--- config.mk ---
export PLATFORM = ihp-sg13g2
export DESIGN_NAME = uart_ram_dump
export DESIGN_NICKNAME = d
export VERILOG_FILES = /design/src/rtl/uart_ram_dump.sv
export SDC_FILE = /design/constraint.sdc
export NUM_CORES = 1
export LEC_CHECK = 0
export BUFFER_PORTS_ARGS = -buffer_cell sg13g2_buf_4
export CORE_UTILIZATION = 40
export CTS_BUF_LIST = sg13g2_buf_2
export DETAILED_ROUTE_END_ITERATION = 7
export SLEW_MARGIN = 20
export SYNTH_ARGS = -nofsm -noshare
export SYNTH_HDL_FRONTEND = slang
export SYNTH_SLANG_ARGS = --single-unit
--- constraint.sdc ---
create_clock -name clk -period 1.65 [get_ports clk]
set_clock_uncertainty 0.15 [all_clocks]
set_input_delay 0.2475 -clock clk [delete_from_list [all_inputs] [get_ports clk]]
set_output_delay 0.2475 -clock clk [all_outputs]
set_load 0.01 [all_outputs]
--- src/rtl/uart_ram_dump.sv ---
`timescale 1ns/1ps
// uart_ram_dump: reads a window of system RAM one byte at a time through the
// ask-for-RAM arbiter and sends each byte out as 8N1 UART on serial_txd.
// The RAM is requested only while a single byte is being fetched, so the CPU
// stalls for a few cycles per byte instead of for the whole dump.
module uart_ram_dump #(
  parameter int ADDR_WIDTH   = 11,
  parameter int CLKS_PER_BIT = 436
) (
  input  logic                  clk,
  input  logic                  reset,
  input  logic                  start,
  input  logic [ADDR_WIDTH-1:0] start_addr,
  input  logic [ADDR_WIDTH:0]   length,
  output logic                  ask_for_ram,
  input  logic                  ram_grant,
  output logic [ADDR_WIDTH-1:0] ram_raddr,
  input  logic [7:0]            ram_rdata,
  output logic                  serial_txd,
  output logic                  busy,
  output logic                  done
);

  localparam int                BAUD_W    = (CLKS_PER_BIT > 1) ? $clog2(CLKS_PER_BIT) : 1;
  localparam logic [BAUD_W-1:0] BAUD_LAST = BAUD_W'(CLKS_PER_BIT - 1);
  localparam logic [3:0]        BIT_LAST  = 4'd9;
  localparam logic [ADDR_WIDTH:0] ONE_LEFT = (ADDR_WIDTH+1)'(1);

  typedef enum logic [2:0] {
    S_IDLE,
    S_REQ,
    S_WAIT,
    S_LATCH,
    S_TX,
    S_NEXT
  } state_e;

  state_e                state_q, state_d;
  logic [ADDR_WIDTH-1:0] addr_q, addr_d;
  logic [ADDR_WIDTH:0]   remaining_q, remaining_d;
  logic [9:0]            frame_q, frame_d;       // start, 8 data LSB first, stop
  logic [3:0]            bit_cnt_q, bit_cnt_d;
  logic [BAUD_W-1:0]     baud_cnt_q, baud_cnt_d;
  logic                  txd_q, txd_d;
  logic                  ask_q, ask_d;
  logic                  busy_q, busy_d;
  logic                  done_q, done_d;

  // Next-state and next-output logic for the fetch/transmit sequencer.
  always_comb begin
    // NOTE: every signal gets a default before the case so no path leaves
    // one unassigned, which would otherwise infer a latch.
    state_d     = state_q;
    addr_d      = addr_q;
    remaining_d = remaining_q;
    frame_d     = frame_q;
    bit_cnt_d   = bit_cnt_q;
    baud_cnt_d  = baud_cnt_q;
    txd_d       = txd_q;
    done_d      = 1'b0;

    unique case (state_q)
      S_IDLE: begin
        txd_d = 1'b1;
        if (start) begin
          addr_d      = start_addr;
          remaining_d = length;
          if (length == '0) begin
            done_d = 1'b1;              // empty dump completes immediately
          end else begin
            state_d = S_REQ;
          end
        end
      end

      S_REQ: begin
        if (ram_grant) state_d = S_WAIT;
      end

      S_WAIT: begin
        // Grant lost during the RAM latency cycle: the data is suspect, so
        // go back and fetch the same address again.
        state_d = ram_grant ? S_LATCH : S_REQ;
      end

      S_LATCH: begin
        frame_d    = {1'b1, ram_rdata, 1'b0};
        txd_d      = 1'b0;                // start bit goes out next cycle
        bit_cnt_d  = '0;
        baud_cnt_d = '0;
        state_d    = S_TX;
      end

      S_TX: begin
        if (baud_cnt_q == BAUD_LAST) begin
          baud_cnt_d = '0;
          if (bit_cnt_q == BIT_LAST) begin
            txd_d   = 1'b1;
            state_d = S_NEXT;
            done_d  = (remaining_q == ONE_LEFT);  // this was the last byte
          end else begin
            bit_cnt_d = bit_cnt_q + 4'd1;
            frame_d   = {1'b1, frame_q[9:1]};
            txd_d     = frame_q[1];
          end
        end else begin
          baud_cnt_d = baud_cnt_q + BAUD_W'(1);
        end
      end

      S_NEXT: begin
        addr_d      = addr_q + ADDR_WIDTH'(1);   // wraps modulo 2^ADDR_WIDTH
        remaining_d = remaining_q - ONE_LEFT;
        state_d     = (remaining_q == ONE_LEFT) ? S_IDLE : S_REQ;
      end

      default: state_d = S_IDLE;
    endcase

    // Outputs are registered, so they are decoded from the state being entered.
    ask_d  = (state_d == S_REQ) || (state_d == S_WAIT) || (state_d == S_LATCH);
    busy_d = (state_d != S_IDLE);
  end

  // State and output registers with synchronous reset.
  always_ff @(posedge clk) begin
    if (reset) begin
      state_q     <= S_IDLE;
      addr_q      <= '0;
      remaining_q <= '0;
      frame_q     <= '1;
      bit_cnt_q   <= '0;
      baud_cnt_q  <= '0;
      txd_q       <= 1'b1;
      ask_q       <= 1'b0;
      busy_q      <= 1'b0;
      done_q      <= 1'b0;
    end else begin
      // NOTE: non-blocking assignments so every flop updates from the values
      // of the previous cycle, independent of statement order.
      state_q     <= state_d;
      addr_q      <= addr_d;
      remaining_q <= remaining_d;
      frame_q     <= frame_d;
      bit_cnt_q   <= bit_cnt_d;
      baud_cnt_q  <= baud_cnt_d;
      txd_q       <= txd_d;
      ask_q       <= ask_d;
      busy_q      <= busy_d;
      done_q      <= done_d;
    end
  end

  assign ask_for_ram = ask_q;
  assign ram_raddr   = addr_q;
  assign serial_txd  = txd_q;
  assign busy        = busy_q;
  assign done        = done_q;

endmodule

==> results of run 1 <==
==> worst max-delay path: cells and delay by family, from the launching register on <==
| kind | cells | cell delay [ps] |
|---|---|---|
| compound gates | 2 | 150 |
| buf+inv | 1 | 190 |
| flops | 1 | 220 |
| simple gates | 3 | 630 |
==> power groups by stage <==
| stage | registers (µW) | clock network, µW | logic (µW) |
|---|---|---|---|
| after detailed placement | 1780 | 0 | 295 |
| after global placement | 1780 | 0 | 295 |
| after CTS | 1740 | 405 | 304 |
| final | 1740 | 384 | 306 |
| after global routing | 1750 | 449 | 339 |
| after floorplan | 1770 | 0 | 169 |
==> metrics by stage <==
stage,power [µW],std cells,setup WS [ps]
finish,2440,458,175
global route,2530,458,20.3
CTS,2450,457,150
detailed placement,2080,438,175
global placement,2070,438,184
floorplan,1940,383,278
==> cell families after synthesis <==
family,Yosys count,share of synthesized area
flip-flops,51,0.477
AO/OA/AOI/OAI,84,0.165
other,1,0.00139
multiplexers,7,0.0242
AND/OR/NAND/NOR,152,0.265
buffers and inverters,31,0.0485
XOR/XNOR,7,0.0194
==> final cells by class <==
type | count | share of cell area
Inverter | 16 | 0.0134
Timing Repair Buffer | 76 | 0.150
Clock inverter | 5 | 0.00417
Tie cell | 51 | 0.0567
Sequential cell | 51 | 0.383
Multi-Input combinational cell | 250 | 0.380
Clock buffer | 9 | 0.0125
==> cells in the final DEF, fill, tap and decap left out <==
cell type | synthesis | routed
or2_1 | 4 | 4
a221oi_1 | 14 | 14
dlygate4sd3_1 | 0 | 6
tiehi | 1 | 51
mux2_1 | 7 | 7
or3_1 | 2 | 2
o21ai_1 | 33 | 33
nand2b_1 | 8 | 8
nand4_1 | 7 | 7
nand3_1 | 13 | 13
buf_4 | 0 | 49
or3_2 | 1 | 1
inv_1 | 16 | 21
buf_1 | 11 | 19
and4_1 | 4 | 4
or2_2 | 1 | 1
xnor2_1 | 4 | 4
nand3b_1 | 5 | 5
nand2_1 | 23 | 23
nor3_1 | 15 | 15
xor2_1 | 3 | 3
nor4_2 | 1 | 1
nor4_1 | 10 | 10
buf_2 | 2 | 10
a22oi_1 | 5 | 5
buf_8 | 1 | 1
nor2_2 | 2 | 2
a21oi_1 | 28 | 28
and2_1 | 11 | 11
a21o_1 | 4 | 4
nor2b_1 | 6 | 6
and3_1 | 3 | 3
nor2_1 | 35 | 35
nand2_2 | 1 | 1
dfrbpq_1 | 51 | 51
==> how the worst max path moves through the flow <==
stage | from | to | depth (start not counted)
detailed placement | baud_cnt_q[8] | frame_q[3] | 6
global placement | baud_cnt_q[8] | frame_q[6] | 6
finish | baud_cnt_q[8] | frame_q[3] | 6
floorplan | state_q[0] | frame_q[1] | 7
global route | baud_cnt_q[8] | frame_q[3] | 6
CTS | baud_cnt_q[8] | frame_q[3] | 6
==> per-layer routing <==
layer | vias to the layer above | part of all wire | wire [µm]
Metal1 | 1428 | - | -
Metal5 | - | 0 | 0
Metal2 | 1206 | 0.53 | 5630
Metal3 | 27 | 0.46 | 4910
Metal4 | 0 | 0.0068 | 72
==> state kept, by name, summed over array words and instances (netlist names) <==
| signal | cells |
|---|---|
| serial_txd | 1 |
| remaining_q | 12 |
| busy | 1 |
| baud_cnt_q | 9 |
| state_q | 3 |
| done | 1 |
| ram_raddr | 11 |
| frame_q | 8 |
| bit_cnt_q | 4 |
| ask_for_ram | 1 |
==> repair_timing <==
item | in CTS | in global routing
hold buffers | 5 | 1
hold endpoints to repair | 5 | 1
setup buffers | 0 | 0
setup endpoints to repair | 0 | 0
==> results.py, run 1 <==
metrics = {
    "floorplanning": {
        "floorplan.die_area_um2": 22300,
        "design.portCount": 50,
        "core_area_um2": 12500,
        "std_cell_rows": 29,
        "die_height_um": 149,
        "n_tap_cell": 0,
        "die_w_um": 149,
        "effective_utilization_at_floorplan": 0.420,
    },
    "synthesis": {
        "dominantRegCellSynth": "dfrbpq_1",
        "synthDominantCellAreaShare": 0.477,
        "synth_cell_type_count": 34,
        "synth_top_cell_by_area": "dfrbpq_1",
        "ys_warn_count": 1,
        "synth.ff_latch_count": 51,
        "yosysSeqAreaShare": 0.477,
        "post_synth_main_area_contributors": "dfrbpq_1 (48%), o21ai_1 (5.7%), nor2_1 (4.8%)",
        "syn-cell-area_um2": 5240,
        "postSynthAreaPerCell_um2": 15.7,
        "synth.cells.most_frequent": "dfrbpq_1 (51), nor2_1 (35), o21ai_1 (33)",
        "post_synth_inst_count": 333,
        "yosys.cell_count.top_type": "dfrbpq_1",
    },
    "global_route": {
        "gr-usage-all-layers": 0.0679,
        "grt_max_degree": 9,
        "global_route.peak_usage_layer": "Metal2",
        "grt_pass1_vias": 2777,
        "metal2_track_demand_over_resource_in_global_routing": 0.166,
        "remaining_overflow_grt": 0,
        "grt_first_pass_wirelength_um": 17200,
        "metal3_grt_util": 0.111,
        "grtUsagemetal4": 0,
        "initial_antenna_violation_count": 0,
    },
    "timing": {
        "rsz0062_at_grt": "false",
        "setup-violations-final": 0,
        "holdWs_ps": 28.8,
        "timing_worst_slew_pin_value_ps": 373,
        "number_of_max_fanout_violations_in_the_final_report": 0,
        "timing.setup.tns_ps": 0,
        "final_min_period_over_clock_period": 0.894,
        "layout_min_cycle_time_ps": 1480,
        "final_max_slew_viol_count": 0,
        "hold_viol_final": 0,
        "slew-limit-headroom": 0.851,
        "fmax_mhz": 678,
    },
    "critical_path": {
        "crit_path_cell_trace": "nand4_1, or3_1, nor4_2, buf_1, a221oi_1, o21ai_1",
        "critPathLaunchType": "flip-flop",
        "regToRegEndpoint": "frame_q[3]",
        "max_stage_delay_ps": 260,
        "crit_arrival_ps": 1450,
        "r2r_setup_slack_ps": 170,
        "critPathMaxFanout": 6,
        "cell_type_of_the_slowest_stage_on_the_worst_timing_path": "nor4_2",
        "timing.setup.critical_path_class": "reg -> reg",
        "rr_startpoint": "baud_cnt_q[8]",
        "reg2regPathDepth": 6,
        "end_kind": "flip-flop",
        "worst-endpoint-required_ps": 1630,
    },
    "place": {
        "dpl-instance-area_um2": 6320,
        "routabilityCongestion": 0.485,
        "place_hpwl_um": 8380,
        "port-buffer-count": 49,
    },
    "power": {
        "combinational_power_share": 0.126,
        "static-leakage-power_uw": 0.400,
        "power-per-cell-area_nw_per_um2": 373,
        "clkPwrFrac": 0.158,
        "power.sequential.fraction": 0.717,
        "netSwitchingPower_uw": 459,
        "p_int_uw": 1980,
        "worst_ir_drop_vdd_mv": 6.67,
        "power.switching_fraction": 0.188,
    },
    "clock_tree": {
        "clk-insertion-delay-late_ps": 270,
        "cts_tree": "built",
        "htreeDepth": 3,
        "cts_max_path_buffers": 2,
        "number_of_buffers_created_by_cts": 9,
        "cts-root-buf": "buf_2",
        "cts.clk_slew.worst_paths_ps": 80,
        "post_cts_resized": 0,
        "cts_sinks": 51,
    },
    "final_layout": {
        "antenna_cells": 0,
        "seqCellArea_um2": 2500,
        "post-route-util": 0.523,
        "fillerInstances": 726,
        "final_layout_size_suffix_gt1_frac": 0.144,
        "synthToLayoutAreaGrowth_pct": 24.5,
        "multiInputGateArea_um2": 2480,
        "final_net_count": 490,
        "postLayoutCellArea_um2": 6520,
    },
    "drt": {
        "dr.first_iter.drc_count": 141,
        "vias": 2661,
        "wirelength_um": 10600,
        "drt_drc_violations_left": 0,
        "antenna_violating_nets_post_route": 0,
        "routed_via_density": 5.81,
        "routed_wire_length_per_instance_um": 23.2,
        "drtPass1Iterations": 4,
    },
    "worst_hold_path": {
        "path_class_of_the_lowest_slack_min_delay_path": "in -> reg",
        "hold_depth": 3,
        "worstHoldEndpoint": "state_q[1]",
        "hp-start": "ram_grant",
    },
    "run_status": {
        "status": "finished clean",
    },
    "run": {
        "timing.max_cap.violations": 0,
    },
}
(Power assumes the default switching activity.)
==> run 2, diff against run 1 <==
Settings changed: PLACE_DENSITY_LB_ADDON from default to 0.05.
==> run 2 against run 1 <==
Against the previous run: first-iteration DRC count rose by 41%; cell count rose by 1.3%; total power barely moved.
==> results.py, run 2 (synthesized netlist as in run 1, its figures left out) <==
metrics = {
    "run_status": {
        "status": "finished clean",
    },
    "critical_path": {
        "regToRegEndpoint": "ram_raddr[4]",
        "end_kind": "flip-flop",
        "rr_startpoint": "state_q[2]",
        "critPathLaunchType": "flip-flop",
        "r2r_setup_slack_ps": 150,
        "critPathMaxFanout": 8,
        "reg2regPathDepth": 7,
        "worst-endpoint-required_ps": 1630,
        "crit_arrival_ps": 1480,
        "timing.setup.critical_path_class": "reg -> reg",
    },
    "floorplanning": {
        "n_tap_cell": 0,
        "effective_utilization_at_floorplan": 0.420,
        "die_height_um": 149,
        "die_w_um": 149,
        "std_cell_rows": 29,
        "floorplan.die_area_um2": 22300,
        "design.portCount": 50,
        "core_area_um2": 12500,
    },
    "power": {
        "power-per-cell-area_nw_per_um2": 371,
        "total_power_uw": 2430,
        "worst_ir_drop_vdd_mv": 4.79,
        "static-leakage-power_uw": 0.395,
    },
    "timing": {
        "layout_min_cycle_time_ps": 1500,
        "slew-limit-headroom": 0.846,
        "timing_worst_slew_pin_value_ps": 387,
        "timing.setup.tns_ps": 0,
        "setup-violations-final": 0,
        "number_of_max_fanout_violations_in_the_final_report": 0,
        "final_max_slew_viol_count": 0,
        "final_min_period_over_clock_period": 0.909,
        "fmax_mhz": 667,
        "rsz0062_at_grt": "false",
        "hold_viol_final": 0,
    },
    "place": {
        "dpl-instance-area_um2": 6340,
        "post-place-cells": 443,
        "port-buffer-count": 49,
        "routabilityCongestion": 0.485,
        "place_hpwl_um": 8360,
    },
    "clock_tree": {
        "htreeDepth": 3,
        "cts-root-buf": "buf_2",
        "cts_sinks": 51,
        "cts_tree": "built",
        "number_of_buffers_created_by_cts": 9,
        "post-cts-setup-buffer-count": 0,
        "cts_max_path_buffers": 2,
        "clk-insertion-delay-late_ps": 260,
        "cts.clk_slew.worst_paths_ps": 80,
    },
    "final_layout": {
        "instances_no_fill": 464,
        "largest_register_ffs": 12,
        "final_layout_size_suffix_gt1_frac": 0.144,
        "top_register": "remaining_q",
        "postLayoutCellArea_um2": 6560,
        "antenna_cells": 0,
        "final_net_count": 496,
        "layout.cells.most_common_list": "dfrbpq_1 (51), tiehi (51), buf_4 (49)",
        "synthToLayoutAreaGrowth_pct": 25.3,
    },
    "global_route": {
        "grt_max_degree": 9,
        "remaining_overflow_grt": 0,
        "grt_first_pass_wirelength_um": 17200,
        "gr-usage-all-layers": 0.0681,
        "grt_pass1_vias": 2787,
        "initial_antenna_violation_count": 0,
    },
    "drt": {
        "wirelength_um": 10800,
        "routed_via_density": 5.69,
        "vias": 2639,
        "dr.first_iter.drc_count": 199,
        "antenna_violating_nets_post_route": 0,
        "routed_wire_length_per_instance_um": 23.3,
        "drt_drc_violations_left": 0,
        "drtPass1Iterations": 4,
    },
    "worst_hold_path": {
        "hold_depth": 3,
        "hp-start": "length[1]",
        "path_class_of_the_lowest_slack_min_delay_path": "in -> reg",
        "worstHoldEndpoint": "remaining_q[1]",
    },
    "run": {
        "timing.max_cap.violations": 0,
    },
}
## run 2: how the worst max path moves through the flow
stage                  start           end  slack (ps)  cells past startpoint
6_report          state_q[2]  ram_raddr[4]         150                      7
5_1_grt           state_q[2]  ram_raddr[9]          30                      5
4_1_cts        baud_cnt_q[8]    frame_q[2]         120                      6
3_5_place_dp   baud_cnt_q[8]    frame_q[6]         150                      6
3_3_place_gp      state_q[2]  ram_raddr[4]         160                      7
2_1_floorplan     state_q[0]    frame_q[1]         280                      7
## run 2: where the power goes
| part | switching (µW) | internal [µW] |
|---|---|---|
| registers | 40.5 | 1700 |
| clock network | 264 | 118 |
| logic | 153 | 154 |
## run 2: what timing repair did
action,in CTS,in global routing
hold buffers,5,2
gates resized for setup,0,1
endpoints found under the hold margin,5,2
setup endpoints to repair,0,1
## run 2: cell type report
class | count | area, µm²
inverters | 16 | 87.1
repair buffers | 82 | 1020
fillers | 740 | 5910
clock inverters | 5 | 27.2
flip-flops and latches | 51 | 2500
tie cells | 51 | 370
multi-input cells | 250 | 2480
clock buffers | 9 | 81.6
## run 2: layer usage
metal   wire, µm  global-route usage  vias to the layer above
Metal1         -                   -                     1436
Metal2      5760               0.167                     1174
Metal3      4870               0.111                       29
Metal4       165                   0                        0
Metal5         0                   0                        -
## run 2: stage by stage
step	util	hold WS [ps]	worst slack, ps
2_1_floorplan	-	127	278
3_3_place_gp	0.508	142	160
3_5_place_dp	0.508	143	148
4_1_cts	0.523	4.46	116
5_1_grt	0.526	9.93	32.2
6_report	0.526	42.7	150
## run 2: critical path: stages (launching register included)
cell,delay [ps]
dfrbpq_1,280
nand3b_1,240
buf_1,190
buf_1,150
nor2_1,100
and2_1,120
nor3_1,40
nor3_1,100
